$ cat config.mk
export PLATFORM = ihp-sg13g2
export DESIGN_NAME = fir_tap_sequencer_flat
export DESIGN_NICKNAME = d
export VERILOG_FILES = /design/src/rtl/fir_tap_sequencer_if.sv /design/src/rtl/fir_tap_sequencer.sv /design/src/flat_wrapper.sv
export SDC_FILE = /design/constraint.sdc
export NUM_CORES = 2
export LEC_CHECK = 0
export BUFFER_PORTS_ARGS = -buffer_cell sg13g2_buf_2
export CORE_MARGIN = 20
export CORE_UTILIZATION = 48
export CTS_BUF_LIST = sg13g2_buf_8 sg13g2_buf_16
export CTS_CLUSTER_DIAMETER = 80
export DETAILED_ROUTE_END_ITERATION = 12
export PLACE_DENSITY = 0.73
export SETUP_SLACK_MARGIN = 0.5
export SLEW_MARGIN = 20
export SYNTH_ARGS = -nofsm -noshare
export SYNTH_HDL_FRONTEND = slang
export SYNTH_SLANG_ARGS = --single-unit
$ cat constraint.sdc
create_clock -name clock -period 8.1 [get_ports clock]
set_clock_uncertainty 0.15 [all_clocks]
set_input_delay 1.62 -clock clock [delete_from_list [all_inputs] [get_ports clock]]
set_output_delay 1.62 -clock clock [all_outputs]
set_load 0.02 [all_outputs]
$ cat src/rtl/fir_tap_sequencer_if.sv
// rtl/fir_tap_sequencer_if.sv - sample, RAM, coefficient and output bundle for fir_tap_sequencer
interface fir_tap_sequencer_if;
   // input sample stream
   logic               x_avail;
   logic signed [17:0] x_real;
   logic signed [17:0] x_imag;

   // sample RAM write port
   logic [35:0]        ram_data;
   logic [7:0]         ram_wraddress;
   logic               ram_wren;

   // sample RAM read port
   logic [7:0]         ram_rdaddress;
   logic [35:0]        ram_q;

   // coefficient ROM
   logic [7:0]         coef_addr;
   logic signed [17:0] coef;

   // filtered output and status
   logic signed [23:0] y_real;
   logic signed [23:0] y_imag;
   logic               y_avail;
   logic               busy;
   logic               overrun;

   modport master (
      input  x_avail, x_real, x_imag, ram_q, coef,
      output ram_data, ram_wraddress, ram_wren, ram_rdaddress, coef_addr,
             y_real, y_imag, y_avail, busy, overrun
   );

   modport slave (
      output x_avail, x_real, x_imag, ram_q, coef,
      input  ram_data, ram_wraddress, ram_wren, ram_rdaddress, coef_addr,
             y_real, y_imag, y_avail, busy, overrun
   );
endinterface

$ cat src/rtl/fir_tap_sequencer.sv
// rtl/fir_tap_sequencer.sv - circular sample-history writer and decimating tap-sweep MAC controller
// Optional feature macro: FIR_SAT_EN (clamp y on accumulator overflow instead of wrapping)
module fir_tap_sequencer #(
   parameter int TAPS  = 256,
   parameter int DECIM = 8
) (
   input  logic                 clock,
   input  logic                 reset_n,
   fir_tap_sequencer_if.master  bus
);

   localparam logic [7:0] K_LAST    = 8'(TAPS - 1);
   localparam logic [7:0] DCNT_LAST = 8'(DECIM - 1);

   typedef enum logic [1:0] {
      S_IDLE  = 2'd0,
      S_RUN   = 2'd1,
      S_DRAIN = 2'd2,
      S_DONE  = 2'd3
   } state_t;

   state_t state;
   state_t state_nxt;

   // write side
   logic [7:0]         wptr;
   logic [7:0]         dcnt;
   logic [35:0]        wr_data;
   logic [7:0]         wr_addr;
   logic               wr_en;
   logic               trig;

   // sweep side
   logic [7:0]         rd_addr;
   logic [7:0]         k;
   logic               drain_cnt;
   logic               overrun;

   // decoded FSM controls
   logic               start_run;
   logic               drop_run;
   logic               tap_v;
   logic               tap_first;
   logic               load_y;
   logic               busy;
   logic               y_avail;

   // MAC pipeline
   logic               q_v;
   logic               q_first;
   logic               p_v;
   logic               p_first;
   logic signed [35:0] prod_r;
   logic signed [35:0] prod_i;
   logic signed [43:0] acc_r;
   logic signed [43:0] acc_i;
   logic signed [43:0] acc_r_nxt;
   logic signed [43:0] acc_i_nxt;
   logic signed [23:0] y_r;
   logic signed [23:0] y_i;
   logic signed [23:0] y_r_nxt;
   logic signed [23:0] y_i_nxt;
   logic               unused_acc;

   // Sample write path: register one RAM write per x_avail, advance the
   // circular write pointer and count toward the next decimated output.
   always_ff @(posedge clock or negedge reset_n) begin
      if (!reset_n) begin
         wr_en   <= 1'b0;
         wr_data <= '0;
         wr_addr <= '0;
         wptr    <= '0;
         dcnt    <= '0;
         trig    <= 1'b0;
      end else begin
         wr_en <= bus.x_avail;
         trig  <= bus.x_avail && (dcnt == DCNT_LAST);
         if (bus.x_avail) begin
            wr_data <= {bus.x_real, bus.x_imag};
            wr_addr <= wptr;
            wptr    <= wptr + 8'd1;
            dcnt    <= (dcnt == DCNT_LAST) ? 8'd0 : dcnt + 8'd1;
         end
      end
   end

   // FSM state register.
   always_ff @(posedge clock or negedge reset_n) begin
      if (!reset_n) begin
         state <= S_IDLE;
      end else begin
         state <= state_nxt;
      end
   end

   // FSM next state and decoded controls; a trigger seen in any non-idle
   // state (including the DONE cycle) is dropped rather than queued.
   always_comb begin
      state_nxt = state;
      start_run = 1'b0;
      drop_run  = 1'b0;
      tap_v     = 1'b0;
      tap_first = 1'b0;
      load_y    = 1'b0;
      busy      = 1'b1;
      y_avail   = 1'b0;
      case (state)
         S_IDLE: begin
            busy = 1'b0;
            if (trig) begin
               start_run = 1'b1;
               state_nxt = S_RUN;
            end
         end
         S_RUN: begin
            drop_run  = trig;
            tap_v     = 1'b1;
            tap_first = (k == 8'd0);
            if (k == K_LAST) begin
               state_nxt = S_DRAIN;
            end
         end
         S_DRAIN: begin
            drop_run = trig;
            if (drain_cnt) begin
               load_y    = 1'b1;
               state_nxt = S_DONE;
            end
         end
         S_DONE: begin
            drop_run  = trig;
            y_avail   = 1'b1;
            state_nxt = S_IDLE;
         end
         default: begin
            state_nxt = S_IDLE;
         end
      endcase
   end

   // Tap sweep: newest sample first (base, base-1, ...) paired with k = 0, 1, ...
   // plus the two-cycle drain timer and the sticky overrun flag.
   always_ff @(posedge clock or negedge reset_n) begin
      if (!reset_n) begin
         rd_addr   <= '0;
         k         <= '0;
         drain_cnt <= 1'b0;
         overrun   <= 1'b0;
      end else begin
         if (start_run) begin
            rd_addr <= wr_addr;
            k       <= 8'd0;
         end else if (tap_v && (k != K_LAST)) begin
            rd_addr <= rd_addr - 8'd1;
            k       <= k + 8'd1;
         end
         drain_cnt <= (state == S_DRAIN) ? ~drain_cnt : 1'b0;
         if (drop_run) begin
            overrun <= 1'b1;
         end
      end
   end

   // MAC stage 1: tag RAM/ROM read data one cycle after the address and
   // register the real-by-complex products.
   always_ff @(posedge clock or negedge reset_n) begin
      if (!reset_n) begin
         q_v     <= 1'b0;
         q_first <= 1'b0;
         p_v     <= 1'b0;
         p_first <= 1'b0;
         prod_r  <= '0;
         prod_i  <= '0;
      end else begin
         q_v     <= tap_v;
         q_first <= tap_first;
         p_v     <= q_v;
         p_first <= q_first;
         if (q_v) begin
            prod_r <= $signed(bus.ram_q[35:18]) * $signed(bus.coef);
            prod_i <= $signed(bus.ram_q[17:0]) * $signed(bus.coef);
         end
      end
   end

   // Accumulator next value: the first tap of a run reloads instead of adding.
   always_comb begin
      acc_r_nxt = {{8{prod_r[35]}}, prod_r};
      acc_i_nxt = {{8{prod_i[35]}}, prod_i};
      if (!p_first) begin
         acc_r_nxt = acc_r + {{8{prod_r[35]}}, prod_r};
         acc_i_nxt = acc_i + {{8{prod_i[35]}}, prod_i};
      end
   end

   // MAC stage 2: accumulate every valid product.
   always_ff @(posedge clock or negedge reset_n) begin
      if (!reset_n) begin
         acc_r <= '0;
         acc_i <= '0;
      end else if (p_v) begin
         acc_r <= acc_r_nxt;
         acc_i <= acc_i_nxt;
      end
   end

   // Output slice taken from the final accumulate so y appears in the DONE cycle.
   always_comb begin
      y_r_nxt = acc_r_nxt[41:18];
      y_i_nxt = acc_i_nxt[41:18];
`ifdef FIR_SAT_EN
      if (acc_r_nxt[43:41] != {3{acc_r_nxt[43]}}) begin
         y_r_nxt = acc_r_nxt[43] ? 24'h800000 : 24'h7FFFFF;
      end
      if (acc_i_nxt[43:41] != {3{acc_i_nxt[43]}}) begin
         y_i_nxt = acc_i_nxt[43] ? 24'h800000 : 24'h7FFFFF;
      end
`else
      y_r_nxt = acc_r_nxt[41:18];
      y_i_nxt = acc_i_nxt[41:18];
`endif
   end

   assign unused_acc = ^{acc_r_nxt, acc_i_nxt};

   // Output registers: y holds until the next completed run.
   always_ff @(posedge clock or negedge reset_n) begin
      if (!reset_n) begin
         y_r <= '0;
         y_i <= '0;
      end else if (load_y) begin
         y_r <= y_r_nxt;
         y_i <= y_i_nxt;
      end
   end

   assign bus.ram_data      = wr_data;
   assign bus.ram_wraddress = wr_addr;
   assign bus.ram_wren      = wr_en;
   assign bus.ram_rdaddress = rd_addr;
   assign bus.coef_addr     = k;
   assign bus.y_real        = y_r;
   assign bus.y_imag        = y_i;
   assign bus.y_avail       = y_avail;
   assign bus.busy          = busy;
   assign bus.overrun       = overrun;

endmodule
$ cat src/flat_wrapper.sv
// flat-port wrapper written by rule: the top's interface ports become plain ports
module fir_tap_sequencer_flat 
#(
   parameter int TAPS  = 256,
   parameter int DECIM = 8
)
  (clock, reset_n, bus_x_avail, bus_x_real, bus_x_imag, bus_ram_q, bus_coef, bus_ram_data, bus_ram_wraddress, bus_ram_wren, bus_ram_rdaddress, bus_coef_addr, bus_y_real, bus_y_imag, bus_y_avail, bus_busy, bus_overrun);
  fir_tap_sequencer_if bus_i ();
  input  logic clock;
  input  logic reset_n;
  input wire logic [$bits(bus_i.x_avail)-1:0] bus_x_avail;
  input wire logic [$bits(bus_i.x_real)-1:0] bus_x_real;
  input wire logic [$bits(bus_i.x_imag)-1:0] bus_x_imag;
  input wire logic [$bits(bus_i.ram_q)-1:0] bus_ram_q;
  input wire logic [$bits(bus_i.coef)-1:0] bus_coef;
  output wire logic [$bits(bus_i.ram_data)-1:0] bus_ram_data;
  output wire logic [$bits(bus_i.ram_wraddress)-1:0] bus_ram_wraddress;
  output wire logic [$bits(bus_i.ram_wren)-1:0] bus_ram_wren;
  output wire logic [$bits(bus_i.ram_rdaddress)-1:0] bus_ram_rdaddress;
  output wire logic [$bits(bus_i.coef_addr)-1:0] bus_coef_addr;
  output wire logic [$bits(bus_i.y_real)-1:0] bus_y_real;
  output wire logic [$bits(bus_i.y_imag)-1:0] bus_y_imag;
  output wire logic [$bits(bus_i.y_avail)-1:0] bus_y_avail;
  output wire logic [$bits(bus_i.busy)-1:0] bus_busy;
  output wire logic [$bits(bus_i.overrun)-1:0] bus_overrun;
  assign bus_i.x_avail = bus_x_avail;
  assign bus_i.x_real = bus_x_real;
  assign bus_i.x_imag = bus_x_imag;
  assign bus_i.ram_q = bus_ram_q;
  assign bus_i.coef = bus_coef;
  assign bus_ram_data = bus_i.ram_data;
  assign bus_ram_wraddress = bus_i.ram_wraddress;
  assign bus_ram_wren = bus_i.ram_wren;
  assign bus_ram_rdaddress = bus_i.ram_rdaddress;
  assign bus_coef_addr = bus_i.coef_addr;
  assign bus_y_real = bus_i.y_real;
  assign bus_y_imag = bus_i.y_imag;
  assign bus_y_avail = bus_i.y_avail;
  assign bus_busy = bus_i.busy;
  assign bus_overrun = bus_i.overrun;
  fir_tap_sequencer #(.TAPS(TAPS), .DECIM(DECIM)) u_core (.clock(clock), .reset_n(reset_n), .bus(bus_i));
endmodule
## After elaboration in Yosys (flattened, before gate mapping)

Cells that the tools add are included.

| storage, ports and cells | value |
|---|---|
| output and inout bits | 112 |
| flip-flop bits (word level) | 294 |
| word-level logic and storage cells | 67 |

| operators by class | value |
|---|---|
| bitwise gates (word level) | 1 |
| multiply operators | 2 |
| reduce and logical (&&, ||, !) cells | 7 |
| equality and inequality tests | 9 |
| $add $sub $neg | 6 |
| multiplexer cells | 21 |

Operators by type and width:

| operator | number |
|---|---|
| adder 44 bit | 2 |
| 2-to-1 mux 44 bit | 2 |
| multiplier 18 x 18 -> 36 bit | 2 |
| 2-to-1 mux 8 bit | 5 |
| adder 8 x 1 -> 8 bit (second input constant) | 3 |
| 2-to-1 mux 1 bit | 10 |
| equality test 8 x 3 -> 1 bit (second input constant) | 1 |
| equality test 8 bit (second input constant) | 1 |
| zero test 8 bit | 1 |
| != test 8 bit (second input constant) | 1 |
| one-hot mux 2 bit (4 select lines) | 1 |
| subtractor 8 x 1 -> 8 bit (second input constant) | 1 |
| 2-to-1 mux 2 bit | 3 |
| != test 2 x 1 -> 1 bit (second input constant) | 3 |
| equality test 2 bit (second input constant) | 2 |
| AND reduction 3 bit | 1 |
| OR reduction 3 bit | 1 |
| equality test 2 x 1 -> 1 bit (second input constant) | 1 |
| logical AND 1 bit | 2 |
| zero test 2 bit | 1 |
| nonzero test 2 bit | 1 |
| inverter 1 bit | 1 |

## Logic depth before layout (Yosys ltp)

| depth | value |
|---|---|
| depth after elaboration | 5 |
| depth in mapped cells | 47 |
| depth with buffers taken out | 31 |

## Worst setup path after synthesis

Ideal clock, no wire load.

| timing path | value |
|---|---|
| path type | in2reg |
| from | input bus_ram_q[1] |
| to | register u_core.prod_i[35] |
| data required time | 7.832 ns |
| cell stages on the path | 39 |
| data arrival time | 5.683 ns |
| setup slack | 2.149 ns |
| cells stage by stage | buf_2 > buf_2 > nand2_1 > mux2_1 > a221oi_1 > buf_1 > a21o_1 > buf_1 > nand2_1 > xnor2_1 > buf_1 > nor4_1 > nor4_1 > xor2_1 > xor2_1 > xnor2_1 > xnor2_1 > nor2_1 > [... 3 more ...] > buf_2 > o21ai_1 > a21o_1 > a21oi_1 > nor3_1 > o21ai_1 > a221oi_1 > o21ai_1 > a21o_1 > buf_2 > a21oi_1 > o21ai_1 > a22oi_1 > buf_1 > nand3b_1 > nand4_1 > xnor2_1 > mux2_1 |

| between the ends | value |
|---|---|
| cells in the longest elaborated chain, start to end | 1 |

Ends and longest elaborated chain:

| item | RTL line | RTL |
|---|---|---|
| start: declaration | flat_wrapper.sv:14 | `input wire logic [$bits(bus_i.ram_q)-1:0] bus_ram_q;` |
| multiplier 18 x 18 -> 36 bit | fir_tap_sequencer.sv:181 | `prod_i <= $signed(bus.ram_q[17:0]) * $signed(bus.coef);` |
| end signal: assignment | fir_tap_sequencer.sv:181 |  |
| end: declaration | fir_tap_sequencer.sv:54 | `logic signed [35:0] prod_i;` |

No other way between the ends.
A chain may end at the register's enable or synchronous reset.

## Final worst setup path

| timing path | value |
|---|---|
| from | input bus_coef[0] |
| to | register u_core.prod_r[34] |

| between the ends | value |
|---|---|
| cells in the longest elaborated chain, start to end | 1 |

Ends and longest elaborated chain:

| item | RTL line | RTL |
|---|---|---|
| start: declaration | flat_wrapper.sv:15 | `input wire logic [$bits(bus_i.coef)-1:0] bus_coef;` |
| multiplier 18 x 18 -> 36 bit | fir_tap_sequencer.sv:180 | `prod_r <= $signed(bus.ram_q[35:18]) * $signed(bus.coef);` |
| end signal: assignment | fir_tap_sequencer.sv:180 |  |
| end: declaration | fir_tap_sequencer.sv:53 | `logic signed [35:0] prod_r;` |

No other way between the ends.

==> results.txt <==
Outcome -> finished clean
Top-level port count -> 205
Tap cells -> 0
Starting Density -> 0.484
Initial drt markers -> 2909
Die Ht -> 474 um
Max-fanout violation count -> 0
Via/cell ratio -> 6.36
Diode count -> 0
RSZ-0062 raised after global routing -> false
Netlist cell types -> 39
Clk sinks -> 290
CTS resizes -> 0
Hold Path Origin -> u_core.q_first
Routed vias -> 48.9k
WP data required -> 8100 ps
Critical path type -> input pin to flip-flop
Post-route setup TNS -> 0 ps
Final hold vios -> 0
Reg2Reg Depth -> 31
Worst EP arrival -> 6960 ps
Die X -> 474 um
Part of the cycle the worst path needs -> 0.860
Gpl congestion -> 0.511
Seq/Total Area, Yosys -> 0.157
Avg Cell Area, Syn -> 11.5 um2
Yosys Warn Count -> 1
Measured slew at the worst slew-check pin -> 507 ps
Max-slew headroom at the worst pin -> 0.798
Nets@finish -> 7779
Fin crit period -> 6960 ps
Largest net degree at the start of global routing -> 9
Layout cell share with drive strength beyond 1 -> 0.0367
Clock Path Buffers -> 3
Most common cell after layout, fill and taps aside -> nand2_1
R2R Setup Slk -> 2030 ps
Slowest CP cell -> xnor2_1
Drc violations -> 0
Global Route Usage Sum -> 0.104
Hold-fix buffer count after cts -> 0
Reg2reg start -> u_core.prod_i[1]
Die ar. -> 225000 um2
Mapped Area -> 90400 um2
Core ar. -> 187000 um2
Root buf cell -> buf_16
Most used cell along the critical path -> xnor2_1
Synth-to-layout area growth -> -1.47%
CP Launch Type -> input pin
Wire length per cell -> 24.4 um
Worst Hold Path Cells -> 0
Most used DFF post-synth -> dfrbpq_1
First-pass GRT wire length -> 292000 um
Cells after Synth -> 7880
Final HPWL DP -> 158000 um
Final Max Slew Viols -> 0
Worst min path class -> flip-flop to flip-flop
CP Launch Point -> bus_coef[0]
Worst-path clk slew -> 20 ps
Via count of the first global-routing pass -> 46.4k
Max Cap Viol -> 0
Crit path max fanout -> 7
FP Rows -> 114
Fmax -> 0.144 GHz
Register bit total from synthesis -> 290
Post-Route WL -> 188000 um
Slowest stage delay, CP -> 480 ps
Post-Syn Nets -> 7973
H-Tree Depth -> 3
CP Capture Type -> flip-flop
Commonest non-fill, non-tap cells in the layout -> nand2_1, xnor2_1, o21ai_1, nor2_1, buf_1
Num CTS Buffers -> 46
Initial antenna violation count -> 0
Antenna-violating nets left -> 0
Port Buf Inserts -> 204
Post-CTS setup buffers -> 0
Grt ovf -> 0
Drt first pass iters -> 5
Latest clock arrival within the worst-skew pair -> 270 ps
Final setup vio count -> 0
TritonCTS clock tree -> built
## cell usage after synthesis (all sizes together) (29+ instances only)
| cell type | instances | area (um2) |
|---|---|---|
| xnor2 | 1074 | 15600 |
| inv | 307 | 1670 |
| mux2 | 147 | 2670 |
| and2 | 206 | 1870 |
| dfrbpq | 290 | 14200 |
| nor2b | 112 | 1020 |
| nand3 | 150 | 1360 |
| nand4 | 118 | 1280 |
| nand3b | 29 | 368 |
| a22oi | 176 | 1910 |
| and3 | 35 | 445 |
| xor2 | 373 | 5410 |
| nand2b | 162 | 1470 |
| nand2 | 1233 | 8960 |
| o21ai | 856 | 7770 |
| nor2 | 553 | 4010 |
| a21o | 148 | 1880 |
| nor3 | 140 | 1290 |
| buf | 981 | 9320 |
| a21oi | 462 | 4210 |
| or2 | 179 | 1630 |
| a221oi | 95 | 1380 |
## kinds of logic (layout without fill, tap and decap cells)
family	count (synthesis)	in the layout	share of synthesized area
buf+inv	1288	1097	0.122
flops	290	290	0.157
xor+xnor	1447	1447	0.232
simple gates	2971	2971	0.270
mux	147	147	0.0296
compound gates	1737	1737	0.190
## sequential cells by signal, summed over array words and instances, names as in the netlist, 2 cells and up
signal and count:
u_core.prod_r 36, u_core.bus.y_imag 24, u_core.acc_i 42, u_core.bus.coef_addr 8
u_core.acc_r 42, u_core.prod_i 36, u_core.dcnt 8, u_core.bus.ram_data 36
u_core.bus.y_real 24, u_core.wptr 8, u_core.bus.ram_rdaddress 8, u_core.bus.ram_wraddress 8
u_core.state 2
## per-stage QoR
| step | worst slack (ps) | area [um2] | util | cells | hold slack (ps) |
|---|---|---|---|---|---|
| 3_5_place_dp | 935 | 86800 | 0.465 | 7638 | 39.5 |
| 5_1_grt | 602 | 89100 | 0.477 | 7689 | 48.2 |
| 4_1_cts | 1220 | 89100 | 0.477 | 7689 | 43.6 |
| 6_report | 1140 | 89100 | 0.477 | 7689 | 43.2 |
| 2_1_floorplan | 2150 | 90400 | - | 7880 | 33.6 |
| 3_3_place_gp | 977 | 86800 | 0.465 | 7638 | 39.2 |
## worst paths after layout
path | end
max in group asynchronous | u_core.acc_i[33]
worst max register to register | u_core.bus.y_imag[23]
min in group asynchronous | u_core.prod_r[11]
worst min-delay path | u_core.p_first
worst max-delay path | u_core.prod_r[34]
worst min register to register | u_core.p_first
## worst max-delay path: cells and delay by family
kind                      cells  cell delay, ps
AOI/OAI and AO/OA            13            1630
xor gates and xnor gates     10            2390
buffers and inverters         2             220
muxes                         2             320
and+or+nand+nor               4             760
## cell type report
cell class	instances	area, um2
Sequential cell	290	14200
Clock inverter	2	18.1
Timing Repair Buffer	739	5750
Inverter	307	1670
Multi-Input combinational cell	6302	65200
Clock buffer	49	2220
Fill cell	11513	97700
## per-layer routing
layer	global-route usage	part of all wire	vias up	routed length, um
Metal1	-	-	25341	-
Metal2	0.243	0.48	22071	90400
Metal3	0.176	0.47	1509	87500
Metal5	0	0.00088	-	165
Metal4	0.00189	0.053	19	9880
Power is not shown: default switching activity piles up to over one toggle a cycle in this logic, so the estimate is an artifact.
